### src/rtl/color_defs_pkg.sv
// Shared encodings for the colour sensor front end: filter select codes,
// FSM states and colour index, plus the colour-to-filter mapping.
package color_defs;

    // Sensor filter select, packed as {s2, s3}
    localparam logic [1:0] FILTER_RED   = 2'b00;
    localparam logic [1:0] FILTER_GREEN = 2'b11;
    localparam logic [1:0] FILTER_BLUE  = 2'b01;

    typedef enum logic [1:0] {
        ST_IDLE   = 2'd0,
        ST_SETTLE = 2'd1,
        ST_GATE   = 2'd2,
        ST_STORE  = 2'd3
    } state_t;

    typedef enum logic [1:0] {
        COL_RED   = 2'd0,
        COL_GREEN = 2'd1,
        COL_BLUE  = 2'd2
    } col_t;

    function automatic logic [1:0] filter_sel(input col_t col);
        case (col)
            COL_GREEN: return FILTER_GREEN;
            COL_BLUE:  return FILTER_BLUE;
            default:   return FILTER_RED;
        endcase
    endfunction

endpackage

### src/rtl/color_sensor_sampler_edge_sync.sv
// Brings the asynchronous sensor square wave into the clk domain and emits a
// one-cycle pulse per rising edge, three cycles after the edge.
module edge_sync (
    input  logic clk,
    input  logic rst_n,
    input  logic async_in,
    output logic pulse
);

    logic sync_q1;
    logic sync_q2;
    logic prev_q;

    // Two-flop synchroniser, delayed copy, and registered rising-edge pulse
    always_ff @(posedge clk or negedge rst_n) begin
        if (!rst_n) begin
            sync_q1 <= 1'b0;
            sync_q2 <= 1'b0;
            prev_q  <= 1'b0;
            pulse   <= 1'b0;
        end else begin
            sync_q1 <= async_in;
            sync_q2 <= sync_q1;
            prev_q  <= sync_q2;
            pulse   <= sync_q2 & ~prev_q;
        end
    end

endmodule

### src/rtl/color_sensor_sampler.sv
// TCS3200-style colour sensor front end: steps the filter red/green/blue,
// counts sensor edges over a gate window per colour, and publishes one
// clamped 8-bit R/G/B triple per frame.
module color_sensor_sampler #(
    parameter int unsigned SETTLE_CYCLES = 1000,
    parameter int unsigned GATE_CYCLES   = 50000,
    parameter int unsigned CNT_W         = 16,
    parameter int unsigned SCALE_SHIFT   = 2
) (
    input  logic       clk,
    input  logic       rst,
    input  logic       en,
    input  logic       sensor_out,
    output logic       s2,
    output logic       s3,
    output logic       oe_n,
    output logic [7:0] R,
    output logic [7:0] G,
    output logic [7:0] B,
    output logic       valid,
    output logic       busy
);

    import color_defs::*;

    localparam int unsigned TMR_MAX = (SETTLE_CYCLES > GATE_CYCLES) ? SETTLE_CYCLES : GATE_CYCLES;
    localparam int unsigned TMR_W   = $clog2(TMR_MAX + 1);
    localparam logic [TMR_W-1:0] SETTLE_LAST = TMR_W'(SETTLE_CYCLES - 1);
    localparam logic [TMR_W-1:0] GATE_LAST   = TMR_W'(GATE_CYCLES - 1);

    state_t           state;
    state_t           state_nxt;
    col_t             col;
    col_t             col_nxt;
    logic [TMR_W-1:0] timer;
    logic             timer_clr;
    logic             publish;
    logic [CNT_W-1:0] cnt;
    logic [CNT_W-1:0] scaled;
    logic [7:0]       value;
    logic [7:0]       shadow_r;
    logic [7:0]       shadow_g;
    logic             edge_pulse;

    edge_sync u_edge_sync (
        .clk      (clk),
        .rst_n    (rst),
        .async_in (sensor_out),
        .pulse    (edge_pulse)
    );

    assign scaled = cnt >> SCALE_SHIFT;
    assign value  = (scaled > CNT_W'(255)) ? 8'hFF : scaled[7:0];

    // State and colour index registers
    always_ff @(posedge clk or negedge rst) begin
        if (!rst) begin
            state <= ST_IDLE;
            col   <= COL_RED;
        end else begin
            state <= state_nxt;
            col   <= col_nxt;
        end
    end

    // Next-state decode, phase timer control and sensor-facing outputs
    always_comb begin
        state_nxt = state;
        col_nxt   = col;
        timer_clr = 1'b0;
        publish   = 1'b0;
        busy      = (state != ST_IDLE);
        oe_n      = (state == ST_IDLE);
        {s2, s3}  = (state == ST_IDLE) ? FILTER_RED : filter_sel(col);
        case (state)
            ST_IDLE: begin
                timer_clr = 1'b1;
                if (en) begin
                    state_nxt = ST_SETTLE;
                    col_nxt   = COL_RED;
                end
            end
            ST_SETTLE: begin
                if (timer == SETTLE_LAST) begin
                    state_nxt = ST_GATE;
                    timer_clr = 1'b1;
                end
            end
            ST_GATE: begin
                if (timer == GATE_LAST) begin
                    state_nxt = ST_STORE;
                    timer_clr = 1'b1;
                end
            end
            ST_STORE: begin
                timer_clr = 1'b1;
                state_nxt = ST_SETTLE;
                case (col)
                    COL_RED:   col_nxt = COL_GREEN;
                    COL_GREEN: col_nxt = COL_BLUE;
                    default: begin
                        publish   = 1'b1;
                        col_nxt   = COL_RED;
                        state_nxt = en ? ST_SETTLE : ST_IDLE;
                    end
                endcase
            end
            default: state_nxt = ST_IDLE;
        endcase
    end

    // Phase timer: counts cycles spent in the current SETTLE or GATE phase
    always_ff @(posedge clk or negedge rst) begin
        if (!rst) begin
            timer <= '0;
        end else if (timer_clr) begin
            timer <= '0;
        end else begin
            timer <= timer + TMR_W'(1);
        end
    end

    // Saturating edge counter, live only during GATE and held through STORE
    always_ff @(posedge clk or negedge rst) begin
        if (!rst) begin
            cnt <= '0;
        end else if (state != ST_GATE) begin
            cnt <= '0;
        end else if (edge_pulse && (cnt != '1)) begin
            cnt <= cnt + CNT_W'(1);
        end
    end

    // Shadow capture per colour; the triple is published together on BLUE STORE
    always_ff @(posedge clk or negedge rst) begin
        if (!rst) begin
            shadow_r <= '0;
            shadow_g <= '0;
            R        <= '0;
            G        <= '0;
            B        <= '0;
            valid    <= 1'b0;
        end else begin
            valid <= publish;
            if (state == ST_STORE) begin
                if (col == COL_RED)   shadow_r <= value;
                if (col == COL_GREEN) shadow_g <= value;
            end
            if (publish) begin
                R <= shadow_r;
                G <= shadow_g;
                B <= value;
            end
        end
    end

endmodule

### config.mk
export PLATFORM = asap7
export DESIGN_NAME = color_sensor_sampler
export DESIGN_NICKNAME = d
export VERILOG_FILES = /design/src/rtl/color_defs_pkg.sv /design/src/rtl/color_sensor_sampler_edge_sync.sv /design/src/rtl/color_sensor_sampler.sv
export SDC_FILE = /design/constraint.sdc
export NUM_CORES = 1
export LEC_CHECK = 0
export BUFFER_PORTS_ARGS = -buffer_cell BUFx2_ASAP7_75t_R
export CAP_MARGIN = 15
export CORE_ASPECT_RATIO = 0.7
export CORE_MARGIN = 1.2
export CORE_UTILIZATION = 44
export CORNER = WC
export DETAILED_ROUTE_END_ITERATION = 6
export GPL_ROUTABILITY_DRIVEN = 0
export GPL_TIMING_DRIVEN = 0
export PLACE_DENSITY = 0.64
export SETUP_SLACK_MARGIN = 10.0
export SYNTH_ARGS = -nofsm -noshare
export SYNTH_HDL_FRONTEND = slang
export SYNTH_SLANG_ARGS = --single-unit
### constraint.sdc
# times in ps, capacitances in fF
create_clock -name clk -period 920 [get_ports clk]
set_input_delay 230 -clock clk [delete_from_list [all_inputs] [get_ports clk]]
set_output_delay 230 -clock clk [all_outputs]
set_load 5 [all_outputs]
==> load_flow_metrics.sql <==
INSERT INTO impl_metrics (metric_group, metric, value, unit) VALUES
('outcome', 'status', 'complete, no violations', ''),
('synth', 'post-synth-top-area-fraction', '0.5227', ''),
('critical_path', 'worstPathBufferInverterCount', '1', ''),
('floorplan', 'rows', '35', ''),
('critical_path', 'worst-endpoint-required', '690', 'ps'),
('floorplan', 'io-pin-count', '33', ''),
('timing', 'timing.fmax', '1.642', 'GHz'),
('timing', 'slew_worst_pin', '145.8', 'ps'),
('floorplan', 'fp.dieH', '12.07', 'microns'),
('critical_path', 'worstSetupEndpointType', 'primary output', ''),
('cts', 'post_cts_resize_count', '0', ''),
('floorplan', 'fp.coreArea', '129.6', 'sq um'),
('cts', 'cts_buffers', '9', ''),
('cts', 'cts_hold_buf', '0', ''),
('grt', 'grt_pass1_wl', '1.740', 'mm'),
('power_and_ir_drop', 'pwr_density', '1934', 'nW/um^2'),
('grt', 'grt_remaining_overflow', '0', ''),
('timing', 'min_period', '609.2', 'ps'),
('cts', 'cts-root-buf', 'BUFx4_ASAP7_75t_R', ''),
('cts', 'cts.repair_timing.setup_buffer_count', '0', ''),
('synth', 'synth.lib_cells_used.distinct', '27', ''),
('synth', 'sequential_to_total_area_share_from_yosys_stat', '0.5227', ''),
('critical_path', 'path_class', 'register to primary output', ''),
('routing', 'routedWlPerCell', '1.799', 'microns'),
('placement', 'port_buffers', '32', ''),
('worst_hold_path', 'min_path_type', 'register to register', ''),
('cts', 'clk_latency', '93', 'ps'),
('routing', 'drtAntennaViolNets', '0', ''),
('routing', 'vias_after_detailed_routing', '3924', ''),
('critical_path', 'critical_path.top_delay_family', 'flip-flops', ''),
('final_layout', 'layout.cells.most_common_list', 'DFFASRHQNx1_ASAP7_75t_R (81), TIEHIx1_ASAP7_75t_R (81), BUFx2_ASAP7_75t_R (58)', ''),
('final_layout', 'register_area', '30.71', 'sq um'),
('timing', 'grt_setup_unrepaired', 'no', ''),
('cts', 'worst_setup_hold_path_clk_slew', '37', 'ps'),
('synth', 'synthesis.area_per_instance', '0.1518', 'sq um'),
('critical_path', 'critical_path_arrival', '379', 'ps'),
('cts', 'tritoncts', 'built', ''),
('synth', 'synth.largest_area_cell', 'DFFASRHQNx1_ASAP7_75t_R', ''),
('cts', 'htreeDepth', '3', ''),
('timing', 'final_number_of_max_transition_violations', '0', ''),
('grt', 'grtUsageTotal', '0.06793', ''),
('final_layout', 'finish.utilization', '0.5321', ''),
('critical_path', 'path_max_fanout', '7', ''),
('critical_path', 'timing.critical_path.cells', 'NAND2x1, AND3x1, BUFx2', ''),
('floorplan', 'chipWidth', '16.21', 'microns'),
('synth', 'synthesis.instances', '387', ''),
('timing', 'setup_tns', '0', 'ps'),
('timing', 'final_min_period_over_clock_period', '0.6622', ''),
('synth', 'synthesis.area', '58.74', 'sq um'),
('cts', 'max-clock-path-buffers', '2', ''),
('timing', 'fin_skew', '6.906', 'ps'),
('cts', 'tritoncts_num_sinks', '81', ''),
('routing', 'drt-initial-drc-count', '86', ''),
('timing', 'relSlewSlack', '0.5444', ''),
('critical_path', 'critical-path-max-stage-delay', '131', 'ps'),
('routing', 'drc', '0', ''),
('grt', 'first_global_vias', '3579', ''),
('routing', 'vias_per_cell', '6.696', ''),
('synth', 'ys_warnings', '1', ''),
('floorplan', 'floorplan.initialDensity', '0.4532', ''),
('timing', 'report.final.hold_viol_count', '0', ''),
('power_and_ir_drop', 'vdd_drop_max', '0.0008069', 'V'),
('critical_path', 'slowest_stage', 'DFFASRHQNx1_ASAP7_75t_R', ''),
('final_layout', 'area_of_combinational_cells_with_multiple_inputs', '23.39', 'sq um'),
('placement', 'detailed_place_hpwl', '772.7', 'microns'),
('power_and_ir_drop', 'leakage', '0.7579', 'uW'),
('final_layout', 'fillers', '696', ''),
('timing', 'finalSetupViolations', '0', ''),
('synth', 'synth_area_leaders', 'DFFASRHQNx1_ASAP7_75t_R (52%), AOI21x1_ASAP7_75t_R (6.4%), AND3x1_ASAP7_75t_R (5.2%)', ''),
('critical_path', 'worst_setup_sp_type', 'register', ''),
('final_layout', 'antenna-diode-count', '0', ''),
('final_layout', 'ratio_of_cells_with_drive_above_1_in_the_final_layout', '0.2674', ''),
('floorplan', 'design.die.area', '195.6', 'sq um'),
('grt', 'grt_start_max_net_pins', '37', ''),
('final_layout', 'area_growth', '17.40', '%'),
('routing', 'postRouteWirelength', '1.054', 'mm'),
('final_layout', 'final_net_count', '516', ''),
('routing', 'detailedRoute.firstPassIterationCount', '4', ''),
('final_layout', 'fin_area', '68.96', 'sq um'),
('run', 'drv.max_cap_violation_count', '0', ''),
('synth', 'count_of_state_elements_after_synthesis', '81', ''),
('placement', 'placedInstanceArea', '67.29', 'sq um');
registers in the layout, summed over array words and instances, names as in the netlist:
signal               cells
B                        8
valid                    1
cnt                     16
shadow_r                 8
u_edge_sync.sync_q1      1
u_edge_sync.pulse        1
u_edge_sync.sync_q2      1
col                      2
R                        8
shadow_g                 8
u_edge_sync.prev_q       1
timer                   16
state                    2
G                        8
power breakdown:
| group | total, uW | internal, uW | switching [uW] |
|---|---|---|---|
| clock network | 51.0 | 23.2 | 27.8 |
| logic | 22.5 | 12.5 | 9.40 |
| registers | 59.8 | 54.4 | 5.25 |
kinds of logic after synthesis:
| group | Yosys count | synth area share |
|---|---|---|
| AO/OA/AOI/OAI | 93 | 0.1755 |
| XOR/XNOR | 6 | 0.01638 |
| buffers and inverters | 77 | 0.07843 |
| flip-flops | 81 | 0.5227 |
| other | 1 | 0.0007446 |
| AND/OR/NAND/NOR | 129 | 0.2063 |
routing by layer:
layer	GRT usage	wire (microns)	up-vias
M3	0.1242	501	172
M7	0	0	-
M6	0	0	0
M2	0.1706	454	2254
M1	-	-	1471
M4	0.02246	75	27
M5	0.01749	22	0
through the flow:
step / setup WS, ps / cells / hold slack (ps) / total power (uW)
after floorplan: 413.7 / 467 / 67.23 / 79.08
after global placement: 418.5 / 569 / 68.63 / 82.62
after detailed placement: 414.8 / 571 / 68.89 / 83.66
after CTS: 306.2 / 586 / 68.50 / 134.3
after global routing: 291.9 / 586 / 73.38 / 138.4
final: 310.8 / 586 / 67.64 / 133.3
worst reg2reg max path, delay by kind of cell (launching register included):
| family | cells | stage delay (ps) |
|---|---|---|
| and+or+nand+nor | 4 | 240 |
| DFF | 1 | 138 |
| buffers and inverters | 2 | 87 |
layout make-up:
type | instances | area share
buffer | 33 | 0.03890
clock buffer | 12 | 0.02030
clock inverter | 3 | 0.004017
inverter | 44 | 0.02791
multi-input combinational | 228 | 0.3391
sequential | 81 | 0.4452
tap | 70 | 0.02960
tie | 81 | 0.05137
timing repair buffer | 34 | 0.04355
Yosys cell counts:
| cell | number |
|---|---|
| AND2x2_ASAP7_75t_R | 4 |
| AND3x1_ASAP7_75t_R | 35 |
| AND4x1_ASAP7_75t_R | 3 |
| AO21x1_ASAP7_75t_R | 13 |
| AOI211x1_ASAP7_75t_R | 1 |
| AOI21x1_ASAP7_75t_R | 32 |
| BUFx2_ASAP7_75t_R | 26 |
| BUFx3_ASAP7_75t_R | 4 |
| BUFx6f_ASAP7_75t_R | 3 |
| DFFASRHQNx1_ASAP7_75t_R | 81 |
| INVx1_ASAP7_75t_R | 44 |
| NAND2x1_ASAP7_75t_R | 31 |
| NAND3x1_ASAP7_75t_R | 3 |
| NOR2x1_ASAP7_75t_R | 9 |
| NOR3x1_ASAP7_75t_R | 2 |
| OA211x2_ASAP7_75t_R | 12 |
| OA21x2_ASAP7_75t_R | 24 |
| OA22x2_ASAP7_75t_R | 1 |
| OA31x2_ASAP7_75t_R | 1 |
| OAI21x1_ASAP7_75t_R | 9 |
| OR2x2_ASAP7_75t_R | 7 |
| OR3x1_ASAP7_75t_R | 13 |
| OR3x2_ASAP7_75t_R | 1 |
| OR4x1_ASAP7_75t_R | 14 |
| OR5x1_ASAP7_75t_R | 7 |
| TIEHIx1_ASAP7_75t_R | 1 |
| XOR2x2_ASAP7_75t_R | 6 |
path summary, 6_finish.rpt:
path	startpoint	end	slack, ps	depth (start not counted)
max in group asynchronous	rst	cnt[8]	645	3
max reg2reg	cnt[5]	cnt[2]	427	6
max	state[1]	s2	311	3
min in group asynchronous	rst	timer[13]	140	1
min	u_edge_sync.sync_q1	u_edge_sync.sync_q2	68	1
min reg2reg	u_edge_sync.sync_q1	u_edge_sync.sync_q2	68	1
Power figures use the tool's default switching activity.
